### src/rtl/pipe_pkg.sv
`default_nettype none
// +--------------------------------------------------------------------------+
// | Package  : pipe_pkg                                                      |
// | Purpose  : Shared definitions for the 5-stage pipeline control blocks:   |
// |            the operand forward-select encodings, the stage-record        |
// |            control fields and the bubble constant.                       |
// | Revision : 1.0  initial release                                          |
// +--------------------------------------------------------------------------+
package pipe_pkg;

  // Default register-index width of the pipeline.
  localparam int REG_W = 5;

  // Forward-select encodings. The order matches the inputs of the existing
  // 3-input operand mux. 2'b11 is never produced.
  localparam logic [1:0] FWD_REG = 2'b00;  // regfile / ID-EX value
  localparam logic [1:0] FWD_WB  = 2'b01;  // WB result
  localparam logic [1:0] FWD_MEM = 2'b10;  // MEM ALU result

  // Control part of a stage record. The register-index fields are sized by
  // the RW parameter of the block that owns the record.
  typedef struct packed {
    logic regwrite;
    logic memread;
  } stage_ctl_t;

  // A bubble writes nothing and loads nothing.
  localparam stage_ctl_t CTL_BUBBLE = '{regwrite: 1'b0, memread: 1'b0};

endpackage : pipe_pkg
`default_nettype wire

### src/rtl/fwd_match.sv
`default_nettype none
// +--------------------------------------------------------------------------+
// | Module   : fwd_match                                                     |
// | Purpose  : Compares one source register index against one pipeline      |
// |            stage record.                                                |
// | Ports    : src      in  RW  source register index being read            |
// |            rd       in  RW  destination index held by the stage         |
// |            regwrite in  1   stage writes a register                     |
// |            memread  in  1   stage is a load                             |
// |            produces out 1   stage will write src (never for r0)         |
// |            is_load  out 1   produces, and the value comes from memory   |
// | Revision : 1.0  initial release                                          |
// +--------------------------------------------------------------------------+
module fwd_match #(
  parameter int RW = 5
) (
  input  logic [RW-1:0] src,
  input  logic [RW-1:0] rd,
  input  logic          regwrite,
  input  logic          memread,
  output logic          produces,
  output logic          is_load
);

  // r0 is hard-wired to zero, so a write to it never creates a dependency.
  assign produces = regwrite && (rd == src) && (src != '0);
  assign is_load  = produces && memread;

endmodule : fwd_match
`default_nettype wire

### src/rtl/fwd_hazard_unit.sv
`default_nettype none
// +--------------------------------------------------------------------------+
// | Module   : fwd_hazard_unit                                               |
// | Purpose  : Forwarding and hazard controller for the 5-stage pipeline.    |
// |            Tracks the destination of the instructions in EX, MEM and WB,|
// |            drives the ALU-operand and branch-compare forward selects,   |
// |            and stalls ID (bubble into EX) on load-use and branch-       |
// |            operand hazards.                                             |
// | Ports    : clk, rst (async, active-high), hold (global freeze)          |
// |            id_rs/id_rt/id_use_rs/id_use_rt/id_branch  ID sources        |
// |            id_rd/id_regwrite/id_memread               ID destination    |
// |            fwd_a/fwd_b   ALU operand selects (registered path)          |
// |            cmp_a/cmp_b   branch compare selects (combinational)         |
// |            stall         freeze PC, IF/ID; bubble into ID/EX            |
// |            stall_cycles  saturating count of stalled cycles            |
// | Revision : 1.0  initial release                                          |
// +--------------------------------------------------------------------------+
module fwd_hazard_unit
  import pipe_pkg::*;
#(
  parameter int RW = REG_W,
  parameter int CW = 32
) (
  input  logic          clk,
  input  logic          rst,
  input  logic          hold,
  input  logic [RW-1:0] id_rs,
  input  logic [RW-1:0] id_rt,
  input  logic          id_use_rs,
  input  logic          id_use_rt,
  input  logic          id_branch,
  input  logic [RW-1:0] id_rd,
  input  logic          id_regwrite,
  input  logic          id_memread,
  output logic [1:0]    fwd_a,
  output logic [1:0]    fwd_b,
  output logic          cmp_a,
  output logic          cmp_b,
  output logic          stall,
  output logic [CW-1:0] stall_cycles
);

  localparam logic [CW-1:0] CNT_ONE = {{(CW-1){1'b0}}, 1'b1};

  // EX keeps its sources because the forward selects are decoded from them.
  // MEM and WB only ever act as producers, so their sources are not kept.
  typedef struct packed {
    logic [RW-1:0] rs;
    logic [RW-1:0] rt;
    logic [RW-1:0] rd;
    stage_ctl_t    ctl;
  } ex_rec_t;

  ex_rec_t       r_ex;
  logic [RW-1:0] r_mem_rd;
  stage_ctl_t    r_mem_ctl;
  logic [RW-1:0] r_wb_rd;
  logic          r_wb_regwrite;
  logic [CW-1:0] r_stall_cycles;

  // Index 0 handles rs (fwd_a / cmp_a), index 1 handles rt (fwd_b / cmp_b).
  logic [RW-1:0] w_ex_src  [2];
  logic [RW-1:0] w_id_src  [2];
  logic          w_id_use  [2];
  logic [1:0]    w_fwd     [2];
  logic          w_cmp     [2];
  logic          w_src_stall [2];

  assign w_ex_src[0] = r_ex.rs;
  assign w_ex_src[1] = r_ex.rt;
  assign w_id_src[0] = id_rs;
  assign w_id_src[1] = id_rt;
  assign w_id_use[0] = id_use_rs;
  assign w_id_use[1] = id_use_rt;

  for (genvar i = 0; i < 2; i++) begin : g_src
    logic exmem_prod, exmem_load;
    logic exwb_prod,  exwb_load;
    logic idex_prod,  idex_load;
    logic idmem_prod, idmem_load;

    fwd_match #(.RW(RW)) u_ex_mem (
      .src      (w_ex_src[i]),
      .rd       (r_mem_rd),
      .regwrite (r_mem_ctl.regwrite),
      .memread  (r_mem_ctl.memread),
      .produces (exmem_prod),
      .is_load  (exmem_load)
    );

    // WB presents the final result whether it came from the ALU or memory,
    // so its record carries no load flag.
    fwd_match #(.RW(RW)) u_ex_wb (
      .src      (w_ex_src[i]),
      .rd       (r_wb_rd),
      .regwrite (r_wb_regwrite),
      .memread  (1'b0),
      .produces (exwb_prod),
      .is_load  (exwb_load)
    );

    fwd_match #(.RW(RW)) u_id_ex (
      .src      (w_id_src[i]),
      .rd       (r_ex.rd),
      .regwrite (r_ex.ctl.regwrite),
      .memread  (r_ex.ctl.memread),
      .produces (idex_prod),
      .is_load  (idex_load)
    );

    fwd_match #(.RW(RW)) u_id_mem (
      .src      (w_id_src[i]),
      .rd       (r_mem_rd),
      .regwrite (r_mem_ctl.regwrite),
      .memread  (r_mem_ctl.memread),
      .produces (idmem_prod),
      .is_load  (idmem_load)
    );

    // A load in MEM has no ALU result to forward; the consumer was stalled
    // until the loaded value reaches WB. MEM beats WB as the younger value.
    assign w_fwd[i] = (exmem_prod && !exmem_load) ? FWD_MEM :
                      (exwb_prod  && !exwb_load)  ? FWD_WB  : FWD_REG;

    // WB needs no compare forward: the regfile writes before it is read.
    assign w_cmp[i] = id_branch && w_id_use[i] && idmem_prod && !idmem_load;

    // Load-use on EX; a branch also waits on any EX producer (no EX->ID
    // path) and on a load still in MEM.
    assign w_src_stall[i] = w_id_use[i] &&
                            (idex_load ||
                             (id_branch && idex_prod) ||
                             (id_branch && idmem_load));
  end : g_src

  assign fwd_a        = w_fwd[0];
  assign fwd_b        = w_fwd[1];
  assign cmp_a        = w_cmp[0];
  assign cmp_b        = w_cmp[1];
  assign stall        = w_src_stall[0] || w_src_stall[1];
  assign stall_cycles = r_stall_cycles;

  // The stall needs no FSM: the inserted bubble moves through EX and MEM,
  // and the hazard disappears once the producer has moved far enough on.
  always_ff @(posedge clk or posedge rst) begin
    if (rst) begin
      r_ex           <= '{rs: '0, rt: '0, rd: '0, ctl: CTL_BUBBLE};
      r_mem_rd       <= '0;
      r_mem_ctl      <= CTL_BUBBLE;
      r_wb_rd        <= '0;
      r_wb_regwrite  <= 1'b0;
      r_stall_cycles <= '0;
    end else if (!hold) begin
      r_wb_rd       <= r_mem_rd;
      r_wb_regwrite <= r_mem_ctl.regwrite;
      r_mem_rd      <= r_ex.rd;
      r_mem_ctl     <= r_ex.ctl;
      if (stall) begin
        r_ex <= '{rs: '0, rt: '0, rd: '0, ctl: CTL_BUBBLE};
      end else begin
        r_ex <= '{rs: id_rs, rt: id_rt, rd: id_rd,
                  ctl: '{regwrite: id_regwrite, memread: id_memread}};
      end
      if (stall && (r_stall_cycles != '1)) begin
        r_stall_cycles <= r_stall_cycles + CNT_ONE;
      end
    end
  end

endmodule : fwd_hazard_unit
`default_nettype wire

### config.mk
export PLATFORM = ihp-sg13g2
export DESIGN_NAME = fwd_hazard_unit
export DESIGN_NICKNAME = d
export VERILOG_FILES = /design/src/rtl/pipe_pkg.sv /design/src/rtl/fwd_match.sv /design/src/rtl/fwd_hazard_unit.sv
export SDC_FILE = /design/constraint.sdc
export NUM_CORES = 1
export LEC_CHECK = 0
export ABC_AREA = 1
export BUFFER_PORTS_ARGS = -buffer_cell sg13g2_buf_2
export CORE_MARGIN = 30
export CORE_UTILIZATION = 50
export DETAILED_ROUTE_END_ITERATION = 16
export GPL_ROUTABILITY_DRIVEN = 0
export PLACE_DENSITY_LB_ADDON = 0.12
export SYNTH_ARGS = -nofsm -noshare
export SYNTH_HDL_FRONTEND = slang
export SYNTH_HIERARCHICAL = 1
export SYNTH_SLANG_ARGS = --single-unit
### constraint.sdc
create_clock -name clk -period 2.2 [get_ports clk]
set_input_delay 0.33 -clock clk [delete_from_list [all_inputs] [get_ports clk]]
set_output_delay 0.33 -clock clk [all_outputs]
set_load 0.01 [all_outputs]
==> results of run 1 <==
[registers in the layout, summed over array words and instances, names as in the netlist]
name and cells:
r_mem_ctl 2, r_wb_regwrite 1, r_ex 17, r_wb_rd 5, stall_cycles 32, r_mem_rd 5
[cell usage in the layout (no fill, tap or decap), types with 16 or more instances in the layout]
cell and n:
sg13g2_buf_8 18, sg13g2_inv_1 65, sg13g2_o21ai_1 51, sg13g2_nand3_1 22, sg13g2_buf_2 67, sg13g2_nor2_1 42, sg13g2_xnor2_1 33, sg13g2_dfrbpq_1 61
sg13g2_nor3_2 16, sg13g2_nand2_1 108, sg13g2_buf_1 34, sg13g2_nand2_2 20
[per-stage QoR]
| stage | area [µm²] | setup slack, ns | cells | hold WS, ns |
|---|---|---|---|---|
| floorplan | 7160 | 0.293 | 502 | 0.278 |
| global placement | 7750 | 0.157 | 585 | 0.294 |
| detailed placement | 7750 | 0.0461 | 585 | 0.301 |
| CTS | 8150 | 0.0403 | 604 | 0.165 |
| global route | 8220 | -0.125 | 612 | 0.156 |
| finish | 8220 | 0.0393 | 612 | 0.183 |
[worst reg2reg max path, stage delays in order, from the launching register on]
cell,delay (ns)
sg13g2_dfrbpq_1,0.23
sg13g2_nand2_2,0.09
sg13g2_nor3_2,0.11
sg13g2_nand4_1,0.16
sg13g2_nor3_2,0.12
sg13g2_nand4_1,0.11
sg13g2_buf_2,0.11
sg13g2_nor3_2,0.14
sg13g2_nand3_1,0.18
sg13g2_nor3_2,0.16
sg13g2_nand3_1,0.16
sg13g2_nand2_2,0.11
sg13g2_buf_8,0.11
sg13g2_buf_2,0.12
sg13g2_nand2_1,0.07
sg13g2_o21ai_1,0.04
[repair_timing]
action,in CTS,in global routing
setup buffers,0,8
setup endpoints to repair,0,26
gates resized for setup,0,2
[power by group through the flow]
stage	Combinational, W	Clock, W	Sequential, W
floorplan	0.000218	0	0.00169
global placement	0.000289	0	0.00171
detailed placement	0.000298	0	0.00171
CTS	0.000299	0.000890	0.00170
global route	0.000340	0.000931	0.00171
finish	0.000301	0.000874	0.00170
[worst max path at each step]
stage	startpoint	endpoint	slack [ns]	cells past startpoint
floorplan	stall_cycles[0]	stall_cycles[20]	0.29	14
global placement	stall_cycles[1]	stall_cycles[1]	0.16	14
detailed placement	stall_cycles[0]	stall_cycles[4]	0.05	14
CTS	stall_cycles[0]	stall_cycles[1]	0.04	14
global route	stall_cycles[1]	stall_cycles[1]	-0.12	15
finish	stall_cycles[1]	stall_cycles[1]	0.04	15
[routing by layer]
metal | GRT usage | up-vias | share of wire
Metal1 | - | 1859 | -
Metal2 | 0.148 | 1517 | 0.54
Metal3 | 0.0989 | 60 | 0.45
Metal4 | 0 | 0 | 0.014
Metal5 | 0 | - | 0
[layout make-up]
class / instances / area [µm²] / area share
Multi-Input combinational cell: 353 / 3440 / 0.419
Sequential cell: 62 / 3040 / 0.370
Timing Repair Buffer: 103 / 902 / 0.110
Inverter: 73 / 415 / 0.0506
Clock buffer: 17 / 392 / 0.0477
Tie cell: 2 / 14.5 / 0.00177
Clock inverter: 2 / 10.9 / 0.00132
[kinds of logic after synthesis]
kind of cell / after synthesis / share of synthesized area
and+or+nand+nor: 237 / 0.289
muxes: 13 / 0.0330
buffers and inverters: 85 / 0.0931
AOI/OAI and AO/OA: 66 / 0.0847
other: 1 / 0.00101
xor gates and xnor gates: 37 / 0.0751
DFF: 62 / 0.425
==> results.py, run 1 <==
metrics = {
    "worst_setup_path": {
        "critical-path-top-cell-by-count": "sg13g2_nor3_2",
        "cp.buffers_inverters": 3,
        "regToRegEndpoint": "stall_cycles[1]",
        "cp_class": "flop to flop",
        "timing.critical_path.fanout_max": 8,
        "worstSetupEndpointType": "flop",
        "crit_slowest_cell": "sg13g2_dfrbpq_1",
        "r2r_cells": 15,
        "timing.critical_path.cells": "nand2_2 -> nor3_2 -> nand4_1 -> nor3_2 -> nand4_1 -> buf_2 -> nor3_2 -> nand3_1 -> nor3_2 -> nand3_1 -> nand2_2 -> buf_8 -> buf_2 -> nand2_1 -> o21ai_1",
        "cpLargestDelayFamily": "simple AND/OR/NAND/NOR gates",
        "arrival_ns": 2.36,
        "timing.critical_path.slowest_cell_delay_ns": 0.23,
        "regToRegSetupSlack_ns": 0.04,
        "critical_path.reg2reg.startpoint": "stall_cycles[1]",
        "start_kind": "flop",
        "critical_path_required_ns": 2.40,
    },
    "global_routing": {
        "number_of_global_route_vias_before_repair": 3485,
        "grt_util_all_layers": 0.0603,
        "grt_max_degree": 17,
        "grt-ovfl-total": 0,
        "grt_pass1_wl_mm": 21.9,
        "grt_antenna_before_repair": 0,
    },
    "finish": {
        "diode_count": 0,
        "postLayoutCoreUtil": 0.589,
        "layout.nets": 635,
        "area_growth_pct": 14.9,
        "layout.filler_cells": 789,
        "layout-drive-gt1-share": 0.230,
    },
    "status": {
        "status": "finished, violations left",
        "violations": "max-fanout violations",
    },
    "clock_network": {
        "clock_insertion_delay_at_the_later_pin_of_the_skew_report_ns": 0.33,
        "number_of_buffers_inserted_by_hold_repair_at_cts": 0,
        "numClockSinks": 62,
        "clock_tree.htree_level_count": 4,
        "cts-root-to-sink-buffers": 2,
        "clock_tree_root": "sg13g2_buf_4",
        "clkSlewWorstSetupHoldPaths_ns": 0.03,
        "cts_tree": "built",
        "numCtsBuffers": 17,
    },
    "sta": {
        "fin_worst_skew_ns": 0.00329,
        "slew_violations": 0,
        "report.final.hold_viol_count": 0,
        "final.min_clock_period_ns": 2.16,
        "setup_violation_total_in_the_final_timing_report": 0,
        "timing.final.crit_share": 0.982,
        "setup-tns-final_ns": 0,
        "actual_slew_at_the_worst_max_slew_pin_ns": 0.236,
        "fanout_violations": 1,
        "worst_slew_margin_rel": 0.906,
        "achievable-frequency_mhz": 463,
    },
    "die": {
        "coreArea_um2": 13900,
        "initial_standard_cell_utilization_of_the_core": 0.513,
        "overall_die_area_um2": 32300,
        "tapcell.inserted": 0,
        "floorplan.io_pins": 62,
        "die_h_um": 180,
        "die_x_extent_um": 180,
        "core.rowCount": 31,
    },
    "detailed_routing": {
        "routedLengthmetal2_mm": 7.56,
        "drt_first_iter_violations": 168,
        "detail-route-antenna-nets": 0,
        "drt-total-wl_mm": 14.1,
        "viasPerCell": 5.61,
        "route.vias.total": 3436,
        "drt_pass1_iterations": 4,
        "metal4RoutedLength_um": 192,
        "wire_length_on_metal3_mm": 6.33,
        "drc": 0,
        "post_drt_wl_per_cell_um": 23.0,
    },
    "yosys": {
        "mappedNetlistArea_um2": 7150,
        "synthCells": 501,
        "syn_avg_cell_area_um2": 14.3,
        "synth_cell_types": 26,
        "yosys.cell_count.top_type": "sg13g2_nand2_1",
        "synth_largest_type_area_fraction": 0.425,
        "synth-main-ff-cell": "sg13g2_dfrbpq_1",
        "post-synth-top-area-cell": "sg13g2_dfrbpq_1",
        "synth.area.top_cells": "sg13g2_dfrbpq_1 42%, sg13g2_nand2_1 11%, sg13g2_xnor2_1 6.7%, sg13g2_o21ai_1 6.5%, sg13g2_inv_1 4.8%",
        "synth-seq-area-share": 0.425,
        "ys_ff_latch": 62,
        "synthesis.yosys.warnings": 11,
        "top_cells_by_count_synth": "108 x sg13g2_nand2_1, 63 x sg13g2_inv_1, 62 x sg13g2_dfrbpq_1",
    },
    "power_and_ir_drop": {
        "switching_share": 0.200,
        "totalPowerFinal_w": 0.00287,
        "worst_ir_drop_vdd_mv": 6.15,
        "switchingPower_w": 0.000573,
        "power.sequential.fraction": 0.591,
        "combinationalPowerShare": 0.105,
        "power.internal_w": 0.00230,
        "power_leakage_nw": 398,
        "cellPowerDensity_nw_per_um2": 350,
        "proportion_of_power_drawn_by_the_clock_network": 0.304,
    },
    "place": {
        "io_buffer_count": 61,
        "hpwlAfterDp_mm": 11.0,
    },
    "worst_hold_path": {
        "hp-class": "input port to flop",
        "whs_endpoint": "r_ex[1]",
        "min_delay_path_depth": 3,
        "min_from": "id_regwrite",
    },
    "flow_run": {
        "cap_violations": 0,
    },
}
Note: power is estimated with default switching activity, not from simulation.
==> inputs of run 2 (changes only) <==
ABC_AREA = unset   (was 1)
==> run 2 against run 1 <==
Area after synthesis shrank 12%; clock power shrank 2%; the run still ends with max-fanout violations unresolved; worst setup slack gained 0.22 ns; critical endpoint is now stall_cycles[19]; highest routed layer unchanged.
==> results.py, run 2 <==
metrics = {
    "yosys": {
        "ys_ff_latch": 62,
        "synth-seq-area-share": 0.480,
        "mappedNetlistArea_um2": 6330,
        "syn_avg_cell_area_um2": 17.0,
        "synthesis.yosys.warnings": 11,
        "synth_cell_types": 26,
        "synthCells": 372,
        "post-synth-top-area-cell": "sg13g2_dfrbpq_1",
        "synth-main-ff-cell": "sg13g2_dfrbpq_1",
        "synth_largest_type_area_fraction": 0.480,
        "yosys.cell_count.top_type": "sg13g2_dfrbpq_1",
        "synth.area.top_cells": "sg13g2_dfrbpq_1 48%, sg13g2_xnor2_1 11%, sg13g2_nand2_1 5.2%, sg13g2_mux2_1 4.6%, sg13g2_nor4_2 3.1%",
        "top_cells_by_count_synth": "62 x sg13g2_dfrbpq_1, 48 x sg13g2_xnor2_1, 45 x sg13g2_nand2_1",
    },
    "clock_network": {
        "clock_tree.htree_level_count": 4,
        "clkSlewWorstSetupHoldPaths_ns": 0.03,
        "numClockSinks": 62,
        "numCtsBuffers": 17,
        "clock_tree_root": "sg13g2_buf_4",
        "post_cts_repair_resize_count": 0,
        "cts_post_setup_buffers_inserted": 0,
        "cts_tree": "built",
        "clock_insertion_delay_at_the_later_pin_of_the_skew_report_ns": 0.33,
        "cts-root-to-sink-buffers": 2,
        "number_of_buffers_inserted_by_hold_repair_at_cts": 0,
    },
    "sta": {
        "fanout_violations": 1,
        "rsz_0062_raised_after_global_routing": "false",
        "final.min_clock_period_ns": 1.94,
        "timing.final.crit_share": 0.881,
        "report.final.hold_viol_count": 0,
        "setup-tns-final_ns": 0,
        "setup_violation_total_in_the_final_timing_report": 0,
        "actual_slew_at_the_worst_max_slew_pin_ns": 0.395,
        "slew_violations": 0,
        "worst_slew_margin_rel": 0.843,
        "fin_worst_skew_ns": 0.00640,
        "achievable-frequency_mhz": 516,
    },
    "power_and_ir_drop": {
        "switchingPower_w": 0.000501,
        "totalPowerFinal_w": 0.00278,
        "cellPowerDensity_nw_per_um2": 374,
        "combinationalPowerShare": 0.089,
        "power_leakage_nw": 339,
        "power.internal_w": 0.00228,
        "proportion_of_power_drawn_by_the_clock_network": 0.309,
        "switching_share": 0.180,
        "worst_ir_drop_vdd_mv": 3.89,
        "power.sequential.fraction": 0.602,
    },
    "die": {
        "floorplan.io_pins": 62,
        "die_h_um": 172,
        "initial_standard_cell_utilization_of_the_core": 0.516,
        "coreArea_um2": 12300,
        "die_x_extent_um": 172,
        "overall_die_area_um2": 29800,
        "tapcell.inserted": 0,
        "core.rowCount": 29,
    },
    "worst_setup_path": {
        "timing.critical_path.fanout_max": 7,
        "arrival_ns": 2.15,
        "start_kind": "flop",
        "worstSetupEndpointType": "flop",
        "critical_path.reg2reg.startpoint": "r_mem_rd[0]",
        "regToRegSetupSlack_ns": 0.26,
        "regToRegEndpoint": "stall_cycles[19]",
        "cp_class": "flop to flop",
        "r2r_cells": 9,
        "critical_path_required_ns": 2.41,
    },
    "global_routing": {
        "grt-ovfl-total": 0,
        "grt_pass1_wl_mm": 19.2,
        "grt_util_all_layers": 0.0581,
        "grt_antenna_before_repair": 0,
        "grt_max_degree": 17,
        "number_of_global_route_vias_before_repair": 2980,
    },
    "finish": {
        "mostFrequentLayoutCell": "sg13g2_dfrbpq_1",
        "diode_count": 0,
        "area_growth_pct": 17.3,
        "most-common-layout-cells": "62 x sg13g2_dfrbpq_1, 61 x sg13g2_buf_2, 48 x sg13g2_xnor2_1, 45 x sg13g2_nand2_1, 27 x sg13g2_inv_1",
        "layout-drive-gt1-share": 0.198,
        "post_route_design_area_um2": 7420,
        "number_of_flip_flops_under_the_largest_register_name": 32,
        "layout.nets": 493,
        "postLayoutCoreUtil": 0.605,
    },
    "detailed_routing": {
        "post_drt_wl_per_cell_um": 26.0,
        "drt-total-wl_mm": 12.2,
        "drt_pass1_iterations": 4,
        "viasPerCell": 5.96,
        "drc": 0,
        "detail-route-antenna-nets": 0,
        "route.vias.total": 2799,
        "drt_first_iter_violations": 126,
    },
    "worst_hold_path": {
        "min_delay_path_depth": 3,
        "whs_endpoint": "r_ex[0]",
        "min_from": "id_memread",
        "hp-class": "input port to flop",
    },
    "place": {
        "hpwlAfterDp_mm": 9.67,
        "place_area_um2": 7010,
        "io_buffer_count": 61,
    },
    "flow_run": {
        "cap_violations": 0,
    },
    "status": {
        "status": "finished, violations left",
        "violations": "max-fanout violations",
    },
}
run 2: final cells by class:
class	count	area, µm²
sequential	62	3040
fill	661	4840
tie	2	14.5
timing repair buffer	87	742
clock buffer	17	392
clock inverter	2	10.9
multi-input combinational	275	3090
inverter	25	136
run 2: kinds of logic after synthesis:
group	Yosys count	share of synthesized area
simple gates	175	0.270
flops	62	0.480
xor+xnor	58	0.133
buf+inv	34	0.0318
compound gates	26	0.0376
mux	16	0.0459
other cells	1	0.00115
run 2: critical path: stages, from the launching register on:
cell,delay [ns]
sg13g2_dfrbpq_1,0.27
sg13g2_xnor2_1,0.13
sg13g2_nand4_1,0.21
sg13g2_nor4_2,0.16
sg13g2_nor2_1,0.07
sg13g2_o21ai_1,0.16
sg13g2_o21ai_1,0.26
sg13g2_nor3_1,0.28
sg13g2_and3_1,0.19
sg13g2_xor2_1,0.09
run 2: per-layer routing:
layer   routed length, µm  GRT usage  share of wire  up-vias
Metal2               6290      0.140           0.51     1247
Metal3               5760     0.0957           0.47       33
Metal4                183    0.00107          0.015        0
Metal1                  -          -              -     1519
Metal5                  0          0              0        -
run 2: power groups by stage:
stage | registers (W) | logic, W | clock network (W)
CTS | 0.00167 | 0.000249 | 0.000877
global route | 0.00168 | 0.000275 | 0.000921
floorplan | 0.00167 | 0.000172 | 0
detailed placement | 0.00169 | 0.000247 | 0
finish | 0.00167 | 0.000247 | 0.000858
global placement | 0.00169 | 0.000241 | 0
run 2: worst max path at each step:
stage,start,endpoint
floorplan,id_rs[1],stall_cycles[6]
global placement,id_rs[0],stall_cycles[6]
detailed placement,id_rs[0],stall_cycles[6]
CTS,r_mem_rd[0],stall_cycles[6]
global route,r_mem_rd[0],stall_cycles[19]
finish,r_mem_rd[0],stall_cycles[19]
run 2: stage by stage:
| step | cells | setup slack [ns] | hold WS, ns |
|---|---|---|---|
| after floorplan | 373 | 0.462 | 0.287 |
| after global placement | 451 | 0.168 | 0.280 |
| after detailed placement | 451 | 0.0295 | 0.286 |
| after CTS | 470 | 0.161 | 0.155 |
| after global routing | 470 | 0.0790 | 0.146 |
| final | 470 | 0.261 | 0.170 |
==> inputs of run 3 (changes only) <==
CORE_MARGIN = 20   (was 30)
SYNTH_HIERARCHICAL = unset   (was 1)
==> run 3 against run 2 <==
The run still ends with max-fanout violations unresolved; maximum frequency shrank 5.3%; register-to-register slack gained 0.17 ns; worst setup slack lost 0.11 ns; sequential power is essentially flat; flip-flop and latch count is the same; clock power grew 0.9%; clock skew shrank 0.0014 ns; combinational power shrank 12%; design area shrank 1.8%; critical path type is now flop to output pin; largest cell class is now registers.
==> results.py, run 3 <==
metrics = {
    "clock_network": {
        "numCtsBuffers": 17,
        "numClockSinks": 62,
        "clock_tree_root": "sg13g2_buf_4",
        "cts_tree": "built",
        "clock_insertion_delay_at_the_later_pin_of_the_skew_report_ns": 0.33,
        "post_cts_repair_resize_count": 0,
        "number_of_buffers_inserted_by_hold_repair_at_cts": 0,
        "clock_tree.htree_level_count": 4,
        "clkSlewWorstSetupHoldPaths_ns": 0.03,
        "cts_post_setup_buffers_inserted": 0,
        "cts-root-to-sink-buffers": 2,
    },
    "global_routing": {
        "grt_use_metal2": 0.178,
        "grt-ovfl-total": 0,
        "grt_antenna_before_repair": 0,
        "grt_max_degree": 17,
        "grtUsagemetal4": 0.00118,
        "busiest_layer": "Metal2",
        "grt_util_all_layers": 0.0709,
        "grt_pass1_wl_mm": 18.6,
        "grt_use_metal3": 0.112,
        "number_of_global_route_vias_before_repair": 2867,
    },
    "finish": {
        "postLayoutCoreUtil": 0.594,
        "diode_count": 0,
        "layout.nets": 458,
        "area_growth_pct": 15.5,
        "most-common-layout-cells": "63 x sg13g2_buf_2, 60 x sg13g2_dfrbpq_1, 57 x sg13g2_nand2_1, 35 x sg13g2_xnor2_1, 32 x sg13g2_xor2_1",
        "number_of_flip_flops_under_the_largest_register_name": 32,
        "layout-drive-gt1-share": 0.241,
        "mostFrequentLayoutCell": "sg13g2_buf_2",
    },
    "sta": {
        "fanout_violations": 1,
        "hold_slack_ns": 0.167,
        "setup-tns-final_ns": 0,
        "report.final.hold_viol_count": 0,
        "rsz_0062_raised_after_global_routing": "false",
        "timing.final.crit_share": 0.931,
        "fin_worst_skew_ns": 0.00505,
        "final.min_clock_period_ns": 2.05,
        "achievable-frequency_mhz": 488,
        "final_critical_path_setup_slack_ns": 0.152,
        "worst_slew_margin_rel": 0.873,
        "setup_violation_total_in_the_final_timing_report": 0,
        "actual_slew_at_the_worst_max_slew_pin_ns": 0.318,
        "slew_violations": 0,
    },
    "yosys": {
        "mappedNetlistArea_um2": 6310,
        "yosys.cell_count.top_type": "sg13g2_dfrbpq_1",
        "synth_cell_types": 32,
        "top_cells_by_count_synth": "62 x sg13g2_dfrbpq_1, 57 x sg13g2_nand2_1, 35 x sg13g2_xnor2_1",
        "synthesis.yosys.warnings": 1,
        "syn_avg_cell_area_um2": 18.4,
        "synth-main-ff-cell": "sg13g2_dfrbpq_1",
        "post-synth-top-area-cell": "sg13g2_dfrbpq_1",
        "synth_largest_type_area_fraction": 0.482,
        "ys_ff_latch": 62,
        "synthCells": 343,
        "synth.area.top_cells": "sg13g2_dfrbpq_1 48%, sg13g2_xnor2_1 8.1%, sg13g2_xor2_1 7.4%, sg13g2_nand2_1 6.6%, sg13g2_mux2_1 4.9%",
        "synth-seq-area-share": 0.482,
        "synthesized_net_count": 366,
    },
    "die": {
        "die_h_um": 152,
        "initial_standard_cell_utilization_of_the_core": 0.514,
        "tapcell.inserted": 0,
        "overall_die_area_um2": 23200,
        "coreArea_um2": 12300,
        "floorplan.io_pins": 62,
        "core.rowCount": 29,
        "die_x_extent_um": 152,
    },
    "worst_setup_path": {
        "cpLargestDelayFamily": "simple AND/OR/NAND/NOR gates",
        "timing.critical_path.cells": "xor2_1 -> nor4_2 -> nand4_1 -> a21oi_1 -> nor2_2 -> inv_2 -> buf_1 -> buf_2",
        "worstSetupEndpointType": "output pin",
        "timing.critical_path.slowest_cell_delay_ns": 0.30,
        "critical_path_required_ns": 1.87,
        "cp_class": "flop to output pin",
        "crit_slowest_cell": "sg13g2_dfrbpq_1",
        "timing.critical_path.fanout_max": 8,
        "arrival_ns": 1.72,
        "cp.buffers_inverters": 3,
        "start_kind": "flop",
    },
    "detailed_routing": {
        "route.vias.total": 2732,
        "drt_pass1_iterations": 4,
        "drc": 0,
        "detail-route-antenna-nets": 0,
        "drt-total-wl_mm": 11.8,
        "post_drt_wl_per_cell_um": 27.2,
        "viasPerCell": 6.28,
        "drt_first_iter_violations": 162,
    },
    "power_and_ir_drop": {
        "worst_ir_drop_vdd_mv": 4.18,
        "power_leakage_nw": 351,
        "cellPowerDensity_nw_per_um2": 379,
        "totalPowerFinal_w": 0.00276,
    },
    "place": {
        "io_buffer_count": 61,
        "detailedPlace.worstSlack_ns": 0.374,
        "hpwlAfterDp_mm": 9.05,
    },
    "status": {
        "violations": "max-fanout violations",
        "status": "finished, violations left",
    },
    "flow_run": {
        "cap_violations": 0,
    },
    "worst_hold_path": {
        "hp-class": "input port to flop",
    },
}
run 3: cell types whose count changed in the layout (fill, tap and decap cells not counted), sizes merged, moves of 5 or more:
cell,delta
nand2b,-14
xnor2,-13
nor2,-5
xor2,+22
nand2,+12
inv,-16
nor4,+9
nand3,-5
nor3,-17
nor2b,-9
run 3: metrics by stage:
step                instance area [µm²]  instances
floorplan                          6310        343
global placement                   6880        416
detailed placement                 6880        416
CTS                                7280        435
global route                       7280        435
finish                             7280        435
run 3: logic make-up after synthesis:
kind of cell,Yosys count,synth area share
AOI/OAI and AO/OA,23,0.0337
xor gates and xnor gates,67,0.154
buffers and inverters,24,0.0368
DFF,62,0.482
muxes,17,0.0489
and+or+nand+nor,150,0.245
run 3: worst reg2reg max path, stage by stage, from the launching register on:
cell	delay [ns]
sg13g2_dfrbpq_1	0.25
sg13g2_nand4_1	0.22
sg13g2_nor4_2	0.24
sg13g2_nand4_1	0.21
sg13g2_o21ai_1	0.27
sg13g2_buf_1	0.27
sg13g2_nor4_2	0.08
sg13g2_xor2_1	0.11
run 3: routing by layer:
metal | routed length [µm] | part of all wire
Metal2 | 6290 | 0.53
Metal3 | 5370 | 0.45
Metal4 | 180 | 0.015
Metal5 | 7 | 0.00059
run 3: report_power, final:
part / total [W] / internal, W / switching (W)
sequential: 0.00168 / 0.00160 / 0.0000712
combinational: 0.000218 / 0.000113 / 0.000104
clock: 0.000866 / 0.000549 / 0.000316
run 3: final timing paths:
kind	from	to	slack (ns)	cells past startpoint
max	r_mem_rd[2]	stall	0.15	8
min	id_rd[4]	r_ex[6]	0.17	3
max reg2reg	stall_cycles[7]	stall_cycles[7]	0.43	7
min reg2reg	stall_cycles[22]	stall_cycles[22]	0.29	1
max in group asynchronous	rst	r_ex[16]	1.31	5
min in group asynchronous	rst	r_ex[1]	0.34	2
run 3: cell type report:
cell class / count / area [µm²]
sequential: 62 / 3040
timing repair buffer: 88 / 753
fill: 643 / 4980
clock buffer: 17 / 392
clock inverter: 2 / 10.9
multi-input combinational: 257 / 3040
inverter: 9 / 50.8
